[config.mk]
export PLATFORM = asap7
export DESIGN_NAME = uart_tx_slave
export DESIGN_NICKNAME = d
export VERILOG_FILES = /design/src/rtl/uart_tx_slave.sv
export SDC_FILE = /design/constraint.sdc
export NUM_CORES = 1
export LEC_CHECK = 0
export BUFFER_PORTS_ARGS = -buffer_cell BUFx2_ASAP7_75t_R
export CAP_MARGIN = 20
export CELL_PAD_IN_SITES_DETAIL_PLACEMENT = 0
export CELL_PAD_IN_SITES_GLOBAL_PLACEMENT = 2
export CORE_UTILIZATION = 34
export CORNER = WC
export CTS_CLUSTER_DIAMETER = 50
export CTS_CLUSTER_SIZE = 14
export DETAILED_ROUTE_END_ITERATION = 8
export PLACE_DENSITY_LB_ADDON = 0.1
export SYNTH_ARGS = -nofsm -noshare
export SYNTH_HDL_FRONTEND = slang
export SYNTH_SLANG_ARGS = --single-unit
[constraint.sdc]
# times in ps, capacitances in fF
create_clock -name clk -period 650 [get_ports clk]
set_clock_uncertainty 15 [all_clocks]
set_input_delay 0 -clock clk [delete_from_list [all_inputs] [get_ports clk]]
set_output_delay 0 -clock clk [all_outputs]
set_load 2 [all_outputs]
[src/rtl/uart_tx_slave.sv]
// uart_tx_slave: bus-slave UART transmitter (8N1, LSB first) with a small TX FIFO.
// Ports:
//   clk, rst       system clock, synchronous active-high reset
//   we_i           bus write enable, write takes effect at the clk edge
//   addr_i         bus address, only [3:2] decoded (0 CTRL, 1 STATUS, 2 BAUD, 3 TXDATA)
//   data_i         bus write data
//   data_o         combinational read data
//   tx_pin         registered serial output, idle high
//   irq_o          registered level interrupt: FIFO drained and line idle
module uart_tx_slave #(
  parameter int unsigned FIFO_DEPTH  = 4,
  parameter logic [15:0] DEFAULT_DIV = 16'd434
) (
  input  logic        clk,
  input  logic        rst,
  input  logic        we_i,
  input  logic [31:0] addr_i,
  input  logic [31:0] data_i,
  output logic [31:0] data_o,
  output logic        tx_pin,
  output logic        irq_o
);

  localparam int unsigned PTR_W = $clog2(FIFO_DEPTH);
  localparam int unsigned CNT_W = PTR_W + 1;

  localparam logic [1:0] A_CTRL   = 2'd0;
  localparam logic [1:0] A_STATUS = 2'd1;
  localparam logic [1:0] A_BAUD   = 2'd2;
  localparam logic [1:0] A_TXDATA = 2'd3;

  typedef enum logic [1:0] {IDLE, START, DATA, STOP} state_t;

  logic [7:0]       mem [FIFO_DEPTH];
  logic [PTR_W-1:0] wr_ptr;
  logic [PTR_W-1:0] rd_ptr;
  logic [CNT_W-1:0] count;
  logic             tx_en;
  logic             irq_en;
  logic             overflow;
  logic [15:0]      div;

  state_t           state;
  logic [7:0]       shifter;
  logic [15:0]      bit_div;
  logic [15:0]      bit_cnt;
  logic [2:0]       bit_idx;
  logic             tail;
  logic             tx_busy;

  logic [1:0]       sel;
  logic             fifo_empty;
  logic             fifo_full;
  logic             pop;
  logic             push;
  logic             push_ok;
  logic             bit_end;
  logic             stop_end;
  logic             unused_bits;

  assign sel         = addr_i[3:2];
  assign fifo_empty  = (count == '0);
  assign fifo_full   = (count == CNT_W'(FIFO_DEPTH));
  assign pop         = (state == IDLE) & tx_en & ~fifo_empty;
  assign push        = we_i & (sel == A_TXDATA);
  // A push into a full FIFO still fits when the head leaves in the same cycle.
  assign push_ok     = push & (~fifo_full | pop);
  assign bit_end     = (bit_cnt == bit_div - 16'd1);
  // STOP holds one clock less than a bit: its last clock is the IDLE cycle,
  // so a pop there keeps back-to-back frames gapless.
  assign stop_end    = (bit_cnt == bit_div - 16'd2);
  assign unused_bits = ^{addr_i[31:4], addr_i[1:0], data_i[31:16]};

  // Register read mux
  always_comb begin
    data_o = '0;
    case (sel)
      A_CTRL:   data_o = {30'd0, irq_en, tx_en};
      A_STATUS: data_o = {24'd0, 4'(count), overflow, fifo_empty, fifo_full, tx_busy};
      A_BAUD:   data_o = {16'd0, div};
      default:  data_o = '0;
    endcase
  end

  // FIFO storage (no reset needed, guarded by count)
  always_ff @(posedge clk) begin
    if (push_ok) mem[wr_ptr] <= data_i[7:0];
  end

  // Control registers, FIFO pointers and overflow flag
  always_ff @(posedge clk) begin
    if (rst) begin
      wr_ptr   <= '0;
      rd_ptr   <= '0;
      count    <= '0;
      overflow <= 1'b0;
      tx_en    <= 1'b0;
      irq_en   <= 1'b0;
      div      <= DEFAULT_DIV;
    end else begin
      if (push_ok) wr_ptr <= wr_ptr + PTR_W'(1);
      if (pop)     rd_ptr <= rd_ptr + PTR_W'(1);
      if (push_ok && !pop)      count <= count + CNT_W'(1);
      else if (!push_ok && pop) count <= count - CNT_W'(1);
      if (push && fifo_full && !pop)
        overflow <= 1'b1;
      else if (we_i && sel == A_STATUS && data_i[3])
        overflow <= 1'b0;
      if (we_i && sel == A_CTRL) begin
        tx_en  <= data_i[0];
        irq_en <= data_i[1];
      end
      if (we_i && sel == A_BAUD) div <= data_i[15:0];
    end
  end

  // TX framing FSM; tx_pin trails the state by one clock
  always_ff @(posedge clk) begin
    if (rst) begin
      state   <= IDLE;
      tx_pin  <= 1'b1;
      irq_o   <= 1'b0;
      shifter <= '0;
      bit_div <= 16'd1;
      bit_cnt <= '0;
      bit_idx <= '0;
      tail    <= 1'b0;
      tx_busy <= 1'b0;
    end else begin
      tail    <= 1'b0;
      // tx_busy covers exactly the clocks the frame occupies on tx_pin
      tx_busy <= (state != IDLE) | tail;
      irq_o   <= irq_en & fifo_empty & ~tx_busy & (state == IDLE);
      case (state)
        IDLE: begin
          tx_pin <= 1'b1;
          if (pop) begin
            shifter <= mem[rd_ptr];
            bit_div <= (div == 16'd0) ? 16'd1 : div;
            bit_cnt <= '0;
            state   <= START;
          end
        end
        START: begin
          tx_pin <= 1'b0;
          if (bit_end) begin
            bit_cnt <= '0;
            bit_idx <= '0;
            state   <= DATA;
          end else begin
            bit_cnt <= bit_cnt + 16'd1;
          end
        end
        DATA: begin
          tx_pin <= shifter[0];
          if (bit_end) begin
            bit_cnt <= '0;
            shifter <= {1'b0, shifter[7:1]};
            if (bit_idx == 3'd7) begin
              // With one clock per bit the whole stop bit is the IDLE cycle
              if (bit_div == 16'd1) begin
                state <= IDLE;
                tail  <= 1'b1;
              end else begin
                state <= STOP;
              end
            end else begin
              bit_idx <= bit_idx + 3'd1;
            end
          end else begin
            bit_cnt <= bit_cnt + 16'd1;
          end
        end
        STOP: begin
          tx_pin <= 1'b1;
          if (stop_end) begin
            bit_cnt <= '0;
            state   <= IDLE;
            tail    <= 1'b1;
          end else begin
            bit_cnt <= bit_cnt + 16'd1;
          end
        end
        default: state <= IDLE;
      endcase
    end
  end

endmodule

Yosys cells after proc, flatten, opt, wreduce, memory -nomap -nowiden
Memory sizes are Yosys's and may differ from the RTL's. A register that Yosys moved wholly into a read port is not among the register bits.
Cells that the tools add are included.
{ "totals": {"out_inout_bits": 34, "n_memories": 1, "word_cells": 113, "reg_bits": 75, "mem_bits_rw": 32, "in_bits": 67} }
{ "classes": {"bitwise": 12, "mux": 34, "eq_ne": 17, "reduce_logical": 25, "n_addsub": 8} }
{ "memory_table": {"columns": ["name", "words", "word_bits", "read_ports", "rd_clocked_by_memory_dff", "write_ports", "line", "rtl"], "rows": [
  ["mem", 4, 8, 1, 1, 1, "34", "logic [7:0] mem [FIFO_DEPTH];"]
]} }
{ "op_table": {"columns": ["op", "n"], "rows": [
  ["16-bit case mux with 3 select lines", 2],
  ["16-bit 2-to-1 mux", 4],
  ["16-bit == test", 2],
  ["16-bit by 1-bit adder with 16-bit output (second input constant)", 1],
  ["16-bit by 1-bit == test with 1-bit output (second input constant)", 1],
  ["16-bit logical NOT", 1],
  ["2-bit 2-to-1 mux", 8],
  ["8-bit 2-to-1 mux", 2],
  ["8-bit case mux with 2 select lines", 1],
  ["16-bit by 1-bit subtractor with 16-bit output (second input constant)", 1],
  ["16-bit by 2-bit subtractor with 16-bit output (second input constant)", 1],
  ["3-bit 2-to-1 mux", 5],
  ["2-bit inequality test (second input constant)", 6],
  ["2-bit nonzero test", 5],
  ["2-bit == test (second input constant)", 4],
  ["1-bit logical AND", 8],
  ["1-bit 2-to-1 mux", 8],
  ["2-bit case mux with 4 select lines", 1],
  ["1-bit AND", 7],
  ["3-bit by 1-bit adder with 3-bit output (second input constant)", 2],
  ["3-bit == test (second input constant)", 2],
  ["3-bit case mux with 2 select lines", 1],
  ["5-bit AND reduction", 1],
  ["2-bit by 1-bit adder with 2-bit output (second input constant)", 2],
  ["13 further kinds", 20]
]} }

Longest topological paths before layout
Gate-level depths: netlist of the first run.
{ "logic_depth": {"ltp_word": 9, "depth_mapped": 12, "mapped_depth_nobuf": 8} }

Worst setup path before layout of the first run
Ideal clock, no wire load.
{ "synth_path": {"kind": "reg-to-reg", "startpoint": "register bit_div[8]", "endpoint": "register state[0]", "n_path_buf": 4, "synth_period_minus_slack_ps": 678.4, "stages_incl_launch_ff": 13, "arrival_time_ps": 633.6, "t_required_ps": 605.1, "setup_time_ps": 29.9, "slack_ps": -28.4, "path_cell_list": "DFFHQNx1 BUFx2 AND4x1 BUFx3 AND5x1 XNOR2x2 OR5x1 OR4x1 AO22x1 BUFx6f BUFx6f OR4x1 AOI21x1"} }
{ "synth_between": {"elab_chain_cells": 5, "elab_cells_between_ends": 13, "classes_between": "2 x add/sub; 6 x eq/ne; 4 x mux; 1 x reduce/logical"} }
{ "synth_rtl": {"columns": ["element", "line", "rtl"], "rows": [
  ["from (decl)", "45", "logic [15:0] bit_div;"],
  ["from (signal assigned)", "139", "bit_div <= (div == 16'd0) ? 16'd1 : div;"],
  ["branches (longest 5 deep; another with 16-bit by 2-bit subtractor with 16-bit output)", null, null],
  ["to (signal assigned)", "141", "state <= START;"],
  ["to (signal assigned)", "162", "state <= IDLE;"],
  ["to (signal assigned)", "165", "state <= STOP;"],
  ["to (decl)", "43", "state_t state;"]
]} }
Parallel ways; which one is timed is not known. The select of a mux whose other input is x is not followed.
A chain may end at the register's enable or synchronous reset.

Final worst setup path of the first run
{ "layout_path": {"startpoint": "register bit_div[3]", "endpoint": "register bit_cnt[10]"} }
{ "layout_between": {"elab_chain_cells": 4, "elab_cells_between_ends": 7, "classes_between": "2 x add/sub; 2 x eq/ne; 3 x mux"} }
{ "layout_rtl": {"columns": ["element", "line", "rtl"], "rows": [
  ["16-bit by 1-bit subtractor with 16-bit output / 16-bit by 2-bit subtractor with 16-bit output (equally long branches)", "68, 71", null],
  ["16-bit == test (on tied branches)", "68, 71", null],
  ["16-bit 2-to-1 mux (on tied branches)", "146, 156, 176", null],
  ["16-bit case mux with 3 select lines *", "134", "case (state)"],
  ["to (signal assigned)", "151", "bit_cnt <= bit_cnt + 16'd1;"],
  ["to (signal assigned)", "171", "bit_cnt <= bit_cnt + 16'd1;"],
  ["to (signal assigned)", "181", "bit_cnt <= bit_cnt + 16'd1;"],
  ["to (decl)", "46", "logic [15:0] bit_cnt;"]
]} }
Mark *: on every way between the ends. The rest lies on a longest branch, timed or not.

==> summary.md, run 1 <==
| Metric | Value |
|---|---|
| Maximum clock path buffer count | `2` |
| Diodes inserted | `0` |
| Post-synthesis xor/xnor area fraction | `7.03%` |
| RSZ-0062 raised after global routing | `true` |
| Fmax | `1550 MHz` |
| Async SR Flop Fraction | `0%` |
| First drt pass iteration count | `3` |
| Global-route wire length before repair | `3.35 mm` |
| Nets@finish | `970` |
| Via count | `7073` |
| Pwr Density | `4300 nW/um^2` |
| Sink Count | `109` |
| Iter 0 DRT Violations | `190` |
| Cell area after synthesis | `96.1 um^2` |
| CTS tree | `done` |
| Full die area | `354 um^2` |
| Fin. max-slew vios | `0` |
| CP Launch Type | `register` |
| Layout area overhead | `14.3%` |
| #FFs+latches synth | `109` |
| Actual slew at the worst max-slew pin | `209 ps` |
| Compound-cell area share of the yosys netlist | `21.1%` |
| HPWL after DPL | `1.57 mm` |
| Post-Synthesis Cells | `800` |
| Area of placed instances | `99.7 um^2` |
| Pwr Total | `0.472 mW` |
| Largest net degree at the start of global routing | `52` |
| Post-Layout Cell Count | `1030` |
| Port bufs | `38` |
| WL final | `2.15 mm` |
| Post-synthesis simple-gate area fraction | `27.1%` |
| Crit path time final | `645 ps` |
| Sequential share of the synthesized area | `33.1%` |
| Critical path endpoint category | `register` |
| Initial core utilization | `34.8%` |
| I/O pins | `101` |
| Worst Path Required | `735 ps` |
| Synth area leaders | `DFFHQNx1 (33%), NAND2x1 (8.0%), BUFx2 (7.1%)` |
| Adder-cell share of the synthesized area | `0%` |
| Average cell area after synthesis | `0.120 um^2` |
| DRC viols | `0` |
| Design Area, Final | `110 um^2` |
| Count of cell types in the netlist | `34` |
| Top_reg_cell synth | `DFFHQNx1` |
| Largest family of logic cells by synthesized area | `simple AND/OR/NAND/NOR gates` |
| Worst Path Class, Setup | `reg -> reg` |
| Clock Latency Late Sink | `105 ps` |
| Vias in the first global route | `6507` |
| Synth area leader | `DFFHQNx1` |
| Critical path peak fanout | `6` |
| Leakage | `1510 nW` |
| CTS H-tree lvls | `3` |
| WL/cell | `2.09 um` |
| Remaining Overflow, GRT | `0` |
| Cell row count | `61` |
| MaxCap Viol Count | `0` |
| CTS root buffer | `BUFx4` |
| CP arrival | `730 ps` |
| Share of layout cells above drive strength 1 | `42.1%` |
| Core ar. | `276 um^2` |
| GPL Wtd Cong | `0.546` |
| Status | `complete, no violations` |
| Final setup viols | `0` |
| Min-Delay Path Class | `in -> reg` |
| Avg Vias per Cell | `6.87` |
| Fin. Hold Viols | `0` |
| Max-slew headroom | `34.8%` |
| Die span in x | `18.8 um` |
| Ys Warns | `1` |
| Final Cycle Share | `99.2%` |
| Peak VDD IR | `1180 uV` |
| Antenna viol nets, final | `0` |
| Die Span Y | `18.8 um` |
| Placed Instances | `926` |
| Total CTS buffers | `9` |
| Gr usage total | `7.51%` |
| CTS clk-pin slew, worst paths | `52 ps` |
| Post-synth top area share | `33.1%` |
final timing paths:
kind	startpoint	endpoint	slack, ps	cells past startpoint
setup / recovery	bit_div[3]	bit_cnt[10]	5	10
hold / removal	data_i[0]	mem[1][0]	5	5
setup reg to reg	bit_div[3]	bit_cnt[10]	5	10
hold reg to reg	tail	tx_busy	55	1
cells in the mapped netlist, types with 12 or more instances:
cell / count
AND2x2: 29
AND3x1: 27
AND4x1: 31
AO21x1: 58
AOI21x1: 12
BUFx2: 94
DFFHQNx1: 109
INVx1: 73
NAND2x1: 88
NOR2x1: 35
OA211x2: 47
OA21x2: 40
OR2x2: 14
OR3x1: 24
OR4x1: 15
XNOR2x2: 31
area by class of cell:
| class | instances | area [um^2] |
|---|---|---|
| Clock inverter | 5 | 1.66 |
| Sequential cell | 109 | 31.8 |
| Timing Repair Buffer | 182 | 13.9 |
| Inverter | 73 | 3.21 |
| Multi-Input combinational cell | 512 | 53.6 |
| Fill cell | 1398 | 166 |
| Tie cell | 16 | 0.700 |
| Clock buffer | 11 | 1.43 |
| Tap cell | 122 | 3.56 |
registers in the layout, indices dropped and copies added (netlist names), named ones only:
signal,flops
tx_en,1
rd_ptr,2
state,2
irq_o,1
div,16
mem,32
bit_div,16
overflow,1
bit_idx,3
tx_pin,1
wr_ptr,2
shifter,8
irq_en,1
tx_busy,1
tail,1
bit_cnt,16
count,3
layout by cell type, fill, tap and decap left out, types with 2 or more instances in the layout:
| cell | synthesis | final |
|---|---|---|
| BUFx2 | 94 | 167 |
| DFFHQNx1 | 109 | 108 |
| NAND2x1 | 88 | 88 |
| INVx1 | 73 | 72 |
| AO21x1 | 58 | 58 |
| OA211x2 | 47 | 47 |
| OA21x2 | 40 | 40 |
| NOR2x1 | 35 | 35 |
| XNOR2x2 | 31 | 31 |
| AND2x2 | 29 | 29 |
| AND4x1 | 31 | 28 |
| AND3x1 | 27 | 25 |
| OR3x1 | 24 | 24 |
| TIELOx1 | 1 | 16 |
| OR4x1 | 15 | 15 |
| OR2x2 | 14 | 14 |
| AOI21x1 | 12 | 12 |
| OAI22x1 | 10 | 10 |
| XOR2x2 | 10 | 10 |
| BUFx3 | 6 | 10 |
| BUFx4 | 0 | 9 |
| AND5x1 | 11 | 8 |
| OR5x1 | 8 | 8 |
| AO32x1 | 6 | 6 |
| BUFx6f | 2 | 6 |
| OAI21x1 | 4 | 4 |
| AND4x2 | 0 | 3 |
| AND5x2 | 0 | 3 |
| CKINVDCx5p33 | 0 | 3 |
| AND3x2 | 0 | 2 |
| AOI211x1 | 2 | 2 |
| AOI22x1 | 2 | 2 |
| AO22x1 | 3 | 2 |
critical path, cell delays in order, from the launching register on:
cell	delay (ps)
DFFHQNx1	101
BUFx3	47
XNOR2x1	37
OR5x1	71
OA211x2	63
OR5x1	66
OR4x1	71
BUFx3	43
AO22x1	41
AO221x1	46
AO32x1	43
stage by stage:
stage	utilization, %	hold slack, ps	TNS [ps]	worst slack [ps]
after global routing	39.8	0.114	-7.42	-7.42
after global placement	36.2	40.9	-0.644	-0.644
after CTS	39.7	0.363	0	2.26
after detailed placement	36.2	41.3	-13.4	-5.13
after floorplan	-	2.14	0	0.468
final	39.8	4.71	0	4.98
layer usage:
layer  track usage (%)  part of all wire [%]  up-vias  wire length (um)
M7                   0                     0        -                 0
M6                   0                     0        0                 0
M5                1.08                   1.2        2                25
M4                2.03                   5.7       28               122
M3                14.7                    47      272              1020
M2                18.8                    46     3888               985
M1                   -                     -     2883                 -
what timing repair did:
item / in CTS / in global routing
pin swaps: 0 / 6
endpoints found under the setup margin: 22 / 19
setup buffers: 8 / 2
resized for setup: 7 / 6
hold buffers: 76 / 2
hold endpoints to repair: 76 / 3
where the power goes:
group,switching (mW),total [mW],internal (mW)
Sequential,0.0111,0.192,0.181
Combinational,0.0846,0.180,0.0945
Clock,0.0607,0.0996,0.0389
logic make-up after synthesis:
logic type,Yosys count
flip-flops,109
buffers and inverters,178
AND/OR/NAND/NOR,283
other,1
AO/OA/AOI/OAI,187
XOR/XNOR,42
Note: power is estimated with default switching activity, not from simulation.
==> run 2, diff against run 1 <==
Settings changed: CORE_MARGIN set to 2.5, CORE_UTILIZATION 34 to 37, CTS_BUF_LIST set to BUFx8_ASAP7_75t_R BUFx16f_ASAP7_75t_R.
Clock period 650 ps to 690 ps, I/O delays scaled along.
==> run 2 against run 1 <==
Compared with the run above:
- die area increased by 26%
- critical path type unchanged
- register-to-register slack improved by 16 ps
- worst hold slack got worse by 0.49 ps
- combinational power decreased by 13%
- critical endpoint is now shifter[4]
- non-clock buffer count decreased by 63
- maximum frequency decreased by 3.7%
- core utilization increased by 1.5 points
==> summary.md, run 2 (synthesis gave the netlist of run 1 again) <==
| Metric | Value |
|---|---|
| Fin. Hold Viols | `0 (unchanged)` |
| Critical path endpoint category | `register` |
| Antenna viol nets, final | `0 (unchanged)` |
| CP endpoint | `shifter[4]` |
| Fmax | `1490 MHz (-3.7%)` |
| Worst Path Required | `752 ps (+16 ps)` |
| Worst hold slack | `4.22 ps (-0.492 ps)` |
| Core ar. | `251 um^2 (-8.9%)` |
| Diodes inserted | `0 (unchanged)` |
| Nets@finish | `907 (-6.5%)` |
| Fin Setup TNS | `0 ps (unchanged)` |
| Die Span Y | `21.1 um (+12%)` |
| Worst R2R Start | `bit_div[3]` |
| Cell row count | `58 (-4.9%)` |
| Crit path time final | `669 ps (+24.4 ps)` |
| Worst Path Class, Setup | `reg -> reg` |
| Layout area overhead | `8.00%` |
| R2R depth | `10 (unchanged)` |
| CP Launch Point | `bit_div[3]` |
| WL final | `2.13 mm (-0.93%)` |
| Peak VDD IR | `1480 uV (+25%)` |
| WL/cell | `2.22 um (+6.3%)` |
| Via count | `6714 (-5.1%)` |
| Critical path peak fanout | `9 (+3)` |
| HPWL after DPL | `1.57 mm (+0.17%)` |
| Gr usage total | `5.65% (-1.9 points)` |
| M2 WL | `977 um (-0.81%)` |
| Total CTS buffers | `9 (unchanged)` |
| Pwr Density | `4250 nW/um^2 (-1.1%)` |
| R2R Setup Slk | `21 ps (+16 ps)` |
| Max-slew headroom | `33.3% (-1.5 points)` |
| MaxCap Viol Count | `0 (unchanged)` |
| CP arrival | `731 ps (about the same)` |
| CTS root buffer | `BUFx8` |
| DRC viols | `0 (unchanged)` |
| Sink Count | `109 (unchanged)` |
| Leakage | `1410 nW (-6.6%)` |
| Die span in x | `21.1 um (+12%)` |
| CTS tree | `done` |
| Hold depth | `4 (-1)` |
| Fin worst setup slack | `20.5 ps (+15.6 ps)` |
| Final Cycle Share | `97.0% (-2.2 points)` |
| Dpl ws | `7.99 ps (+13.1 ps)` |
| Fillers | `1304 (-6.7%)` |
| CTS clk-pin slew, worst paths | `32 ps (-20 ps)` |
| Top reg by flops | `mem` |
| GPL Wtd Cong | `0.540 (-1.1%)` |
| M4 WL post-DR | `137 um (+12%)` |
| CP Launch Type | `register` |
| Global-route wire length before repair | `3.32 mm (-0.69%)` |
| Avg Vias per Cell | `6.99 (+1.8%)` |
| Max reg flops | `32 (unchanged)` |
| Iter 0 DRT Violations | `164 (-14%)` |
| Commonest non-fill, non-tap cell in the layout | `BUFx2` |
| Final setup viols | `0 (unchanged)` |
| Full die area | `446 um^2 (+26%)` |
| Share of layout cells above drive strength 1 | `36.5% (-5.6 points)` |
| Worst r2r dst | `shifter[4]` |
| Vias in the first global route | `6227 (-4.3%)` |
| Largest net degree at the start of global routing | `55 (+5.8%)` |
| Routed M3 length | `974 um (-4.0%)` |
| Min-Delay Path Class | `in -> reg` |
| I/O pins | `101 (unchanged)` |
| Initial core utilization | `38.3% (+3.4 points)` |
| Maximum clock path buffer count | `2 (unchanged)` |
| Fin. max-slew vios | `0 (unchanged)` |
| Port bufs | `38 (unchanged)` |
| Remaining Overflow, GRT | `0 (unchanged)` |
| Most frequent cells in the layout | `BUFx2 (113), DFFHQNx1 (109), NAND2x1 (88)` |
| Actual slew at the worst max-slew pin | `213 ps (+4.74 ps)` |
| RSZ-0062 raised after global routing | `false` |
| Clock Latency Late Sink | `82 ps (-22 ps)` |
| CTS H-tree lvls | `3 (unchanged)` |
| Status | `complete, no violations` |
| First drt pass iteration count | `3 (unchanged)` |
## run 2: cell count changes in the layout (fill, tap and decap cells not counted), moves of 5 or more
| cell | before | now |
|---|---|---|
| BUFx2 | 167 | 113 |
| BUFx4 | 9 | 0 |
| BUFx8 | 0 | 9 |
| BUFx3 | 10 | 3 |
| BUFx6f | 6 | 1 |
## run 2: cell type report
class                      instances  area, um^2  area share [%]
timing repair buffer             119        8.88            8.56
tie                               16       0.700           0.675
tap                              116        3.38            3.26
clock buffer                      10        1.90            1.83
clock inverter                     5       0.860           0.829
inverter                          73        3.21            3.09
multi-input combinational        512        53.0            51.1
sequential                       109        31.8            30.6
## run 2: worst min path at each step
stage,slack (ps),startpoint,end
after floorplan,2,data_i[7],mem[0][7]
after global placement,39,data_i[2],mem[1][2]
after detailed placement,40,data_i[2],mem[1][2]
after CTS,2,data_i[5],mem[2][5]
after global routing,1,data_i[6],mem[3][6]
final,4,data_i[7],mem[0][7]
## run 2: layer usage
layer	vias to the layer above	GRT usage, %	part of all wire [%]
M1	2756	-	-
M2	3720	13.6	46
M3	203	10.7	46
M4	35	2.09	6.4
M5	0	1.06	1.8
M6	0	0	0
M7	-	0	0
## run 2: through the flow
step	power (mW)	std cells	utilization [%]	area (um^2)
2_1_floorplan	0.327	815	-	96.7
3_3_place_gp	0.342	896	38.8	97.4
3_5_place_dp	0.343	896	38.8	97.4
4_1_cts	0.443	955	41.1	103
5_1_grt	0.458	960	41.3	104
6_report	0.441	960	41.3	104
## run 2: critical path, stage by stage (launching register included)
cell,delay (ps)
DFFHQNx1,105
BUFx3,50
XNOR2x1,36
OR5x1,77
OA211x2,62
OR5x1,67
OR4x1,77
OAI21x1,56
BUFx2,60
NOR2x1,20
OA21x2,38
## run 2: what timing repair did
item                       4_1_cts  5_1_grt
hold endpoints to repair        58        0
resized for setup                0        3
setup buffers                    0        5
setup endpoints to repair        0       17
hold buffers                    44        0
## run 2: power by group
part	internal, mW	switching [mW]
registers	0.171	0.0123
clock network	0.0460	0.0536
logic	0.0812	0.0751
total	0.299	0.141
==> run 3, diff against run 2 <==
Settings changed: CORE_UTILIZATION 37 to 40.
Clock period 690 ps to 770 ps, I/O delays scaled along.
==> run 3 against run 2 <==
Compared with the run above:
- power fell by 7.9%
- core utilization up 3.1 points
- worst hold slack worse by 1.7 ps
- clock power about the same
- flip-flop and latch count did not move
- maximum frequency fell by 6.7%
==> summary.md, run 3 (synthesis gave the netlist of run 1 again) <==
| Metric | Value |
|---|---|
| Status | `complete, no violations` |
| Uppermost routed layer | `M6` |
| Combinational power share | `34.1% (-1.6 points)` |
| Critical path peak fanout | `24 (+15)` |
| HPWL after DPL | `1.50 mm (-4.4%)` |
| Core Util, Final | `44.4% (+3.1 points)` |
| Via count | `6781 (+1.0%)` |
| Register area | `31.8 um^2 (unchanged)` |
| Cell internal pwr | `0.274 mW (-8.3%)` |
| Clock Latency Late Sink | `84 ps (+2 ps)` |
| Routed M3 length | `957 um (-1.7%)` |
| Commonest non-fill, non-tap cell in the layout | `DFFHQNx1` |
| Peak VDD IR | `1600 uV (+8.6%)` |
| Port bufs | `38 (unchanged)` |
| Min-Delay Path Class | `in -> reg` |
| Worst Path Buf+Inv | `1 (-1)` |
| Worst R2R Start | `bit_div[1]` |
| DRC viols | `0 (unchanged)` |
| Global-route wire length before repair | `3.21 mm (-3.4%)` |
| Worst Path Class, Setup | `reg -> reg` |
| PostCTS Resize Cnt | `0 (unchanged)` |
| Die span in x | `20.5 um (-2.9%)` |
| CTS tree | `done` |
| Worst Path Required | `834 ps (+82 ps)` |
| Vias in the first global route | `6096 (-2.1%)` |
| Core ar. | `234 um^2 (-7.0%)` |
| Full die area | `420 um^2 (-5.8%)` |
| Worst path top cell family by delay | `simple AND/OR/NAND/NOR gates` |
| Critical path's slowest cell | `DFFHQNx1` |
| Leakage | `1390 nW (-1.3%)` |
| Crit path time final | `717 ps (+47.7 ps)` |
| Total CTS buffers | `9 (unchanged)` |
| Postcts setup bufs | `0 (unchanged)` |
| Fin Setup TNS | `0 ps (unchanged)` |
| MaxCap Viol Count | `0 (unchanged)` |
| Avg Vias per Cell | `7.16 (+2.4%)` |
| Maximum clock path buffer count | `2 (unchanged)` |
| Max-slew headroom | `17.4% (-16 points)` |
| Pwr Density | `3920 nW/um^2 (-7.8%)` |
| Critical Path Max Stage Delay | `107 ps (+2 ps)` |
| RSZ-0062 raised after global routing | `false` |
| Top reg by flops | `mem` |
| CP arrival | `781 ps (+50 ps)` |
| Hold buffers post-CTS | `49 (+11%)` |
| WL/cell | `2.20 um (-0.87%)` |
| Final Cycle Share | `93.1% (-3.9 points)` |
| First drt pass iteration count | `4 (+1)` |
| Fin. Hold Viols | `0 (unchanged)` |
| Die Span Y | `20.5 um (-2.9%)` |
| Largest net degree at the start of global routing | `39 (-29%)` |
| Gr usage total | `5.95% (+0.29 points)` |
| Area of the multi-input gates | `53.0 um^2 (about the same)` |
| CTS root buffer | `BUFx8` |
| CTS H-tree lvls | `3 (unchanged)` |
| Actual slew at the worst max-slew pin | `264 ps (+51.1 ps)` |
| Clock power share | `25.1% (+2.5 points)` |
| Remaining Overflow, GRT | `0 (unchanged)` |
| Antenna viol nets, final | `0 (unchanged)` |
| Fillers | `1237 (-5.1%)` |
| Diodes inserted | `0 (unchanged)` |
| Sw Pwr | `0.131 mW (-7.3%)` |
| Final setup viols | `0 (unchanged)` |
| CTS clk-pin slew, worst paths | `32 ps (about the same)` |
| Worst hold slack | `2.51 ps (-1.71 ps)` |
| Cell row count | `56 (-3.4%)` |
| Fmax | `1390 MHz (-6.7%)` |
| WL final | `2.08 mm (-2.2%)` |
| Most frequent cells in the layout | `DFFHQNx1 (109), BUFx2 (106), NAND2x1 (88)` |
| Max reg flops | `32 (unchanged)` |
| Nets@finish | `897 (-1.1%)` |
| Initial core utilization | `41.1% (+2.9 points)` |
| Share of layout cells above drive strength 1 | `35.8% (-0.68 points)` |
| Critical-path cell list | `AND4x1, AND5x1, XNOR2x2, OR5x1, OR4x1, AO22x1, BUFx3, AO21x1, AO32x1` |
| M4 WL post-DR | `181 um (+32%)` |
| I/O pins | `101 (unchanged)` |
| M2 WL | `901 um (-7.8%)` |
| Iter 0 DRT Violations | `169 (+3.0%)` |
| Critical path endpoint category | `register` |
| Sink Count | `109 (unchanged)` |
| Sw frac | `32.2% (+0.22 points)` |
| CP Launch Point | `bit_div[1]` |
| Layout area overhead | `7.85%` |
| CP Launch Type | `register` |
| Fin. max-slew vios | `0 (unchanged)` |
| Sequential group share of total power | `40.7% (-1.0 points)` |
| GPL Wtd Cong | `0.553 (+2.3%)` |
| HP Start | `data_i[7]` |
## run 3: cell count changes in the layout (fill, tap and decap cells not counted), sizes merged
cell,change
INV,-2
CKINVDC,+2
BUF,-9
## run 3: cell type report
cell class,instances,share of cell area (%)
Clock buffer,11,2.14
Clock inverter,5,1.37
Inverter,73,3.10
Multi-Input combinational cell,512,51.2
Sequential cell,109,30.7
Tap cell,112,3.15
Tie cell,16,0.675
Timing Repair Buffer,109,7.71
## run 3: power groups by stage
| stage | Clock [mW] | Sequential (mW) | Combinational (mW) |
|---|---|---|---|
| 2_1_floorplan | 0 | 0.168 | 0.126 |
| 3_3_place_gp | 0 | 0.170 | 0.134 |
| 3_5_place_dp | 0 | 0.170 | 0.135 |
| 4_1_cts | 0.104 | 0.165 | 0.139 |
| 5_1_grt | 0.107 | 0.166 | 0.146 |
| 6_report | 0.102 | 0.165 | 0.139 |
## run 3: worst min-delay path: stages
cell    delay (ps)
BUFx2           23
BUFx2           27
BUFx2           36
OA21x2          38
## run 3: path summary, 6_finish.rpt
| check | to | slack (ps) | depth (start not counted) |
|---|---|---|---|
| setup / recovery | bit_cnt[3] | 53 | 9 |
| hold / removal | mem[0][7] | 3 | 4 |
| setup reg to reg | bit_cnt[3] | 53 | 9 |
| hold reg to reg | tx_busy | 59 | 1 |
## run 3: metrics by stage
stage / instances / cell area, um^2 / worst slack (ps) / power (mW)
3_5_place_dp: 881 / 96.3 / 59.0 / 0.306
4_1_cts: 946 / 104 / 54.3 / 0.408
3_3_place_gp: 881 / 96.3 / 63.4 / 0.304
2_1_floorplan: 815 / 96.7 / 91.6 / 0.293
6_report: 947 / 104 / 52.8 / 0.406
5_1_grt: 947 / 104 / 32.9 / 0.419
## run 3: metal layers
metal	vias to the layer above	global-route usage, %
M1	2737	-
M2	3694	14.2
M3	313	11.3
M4	35	2.44
M5	2	0.968
M6	0	0
M7	-	0
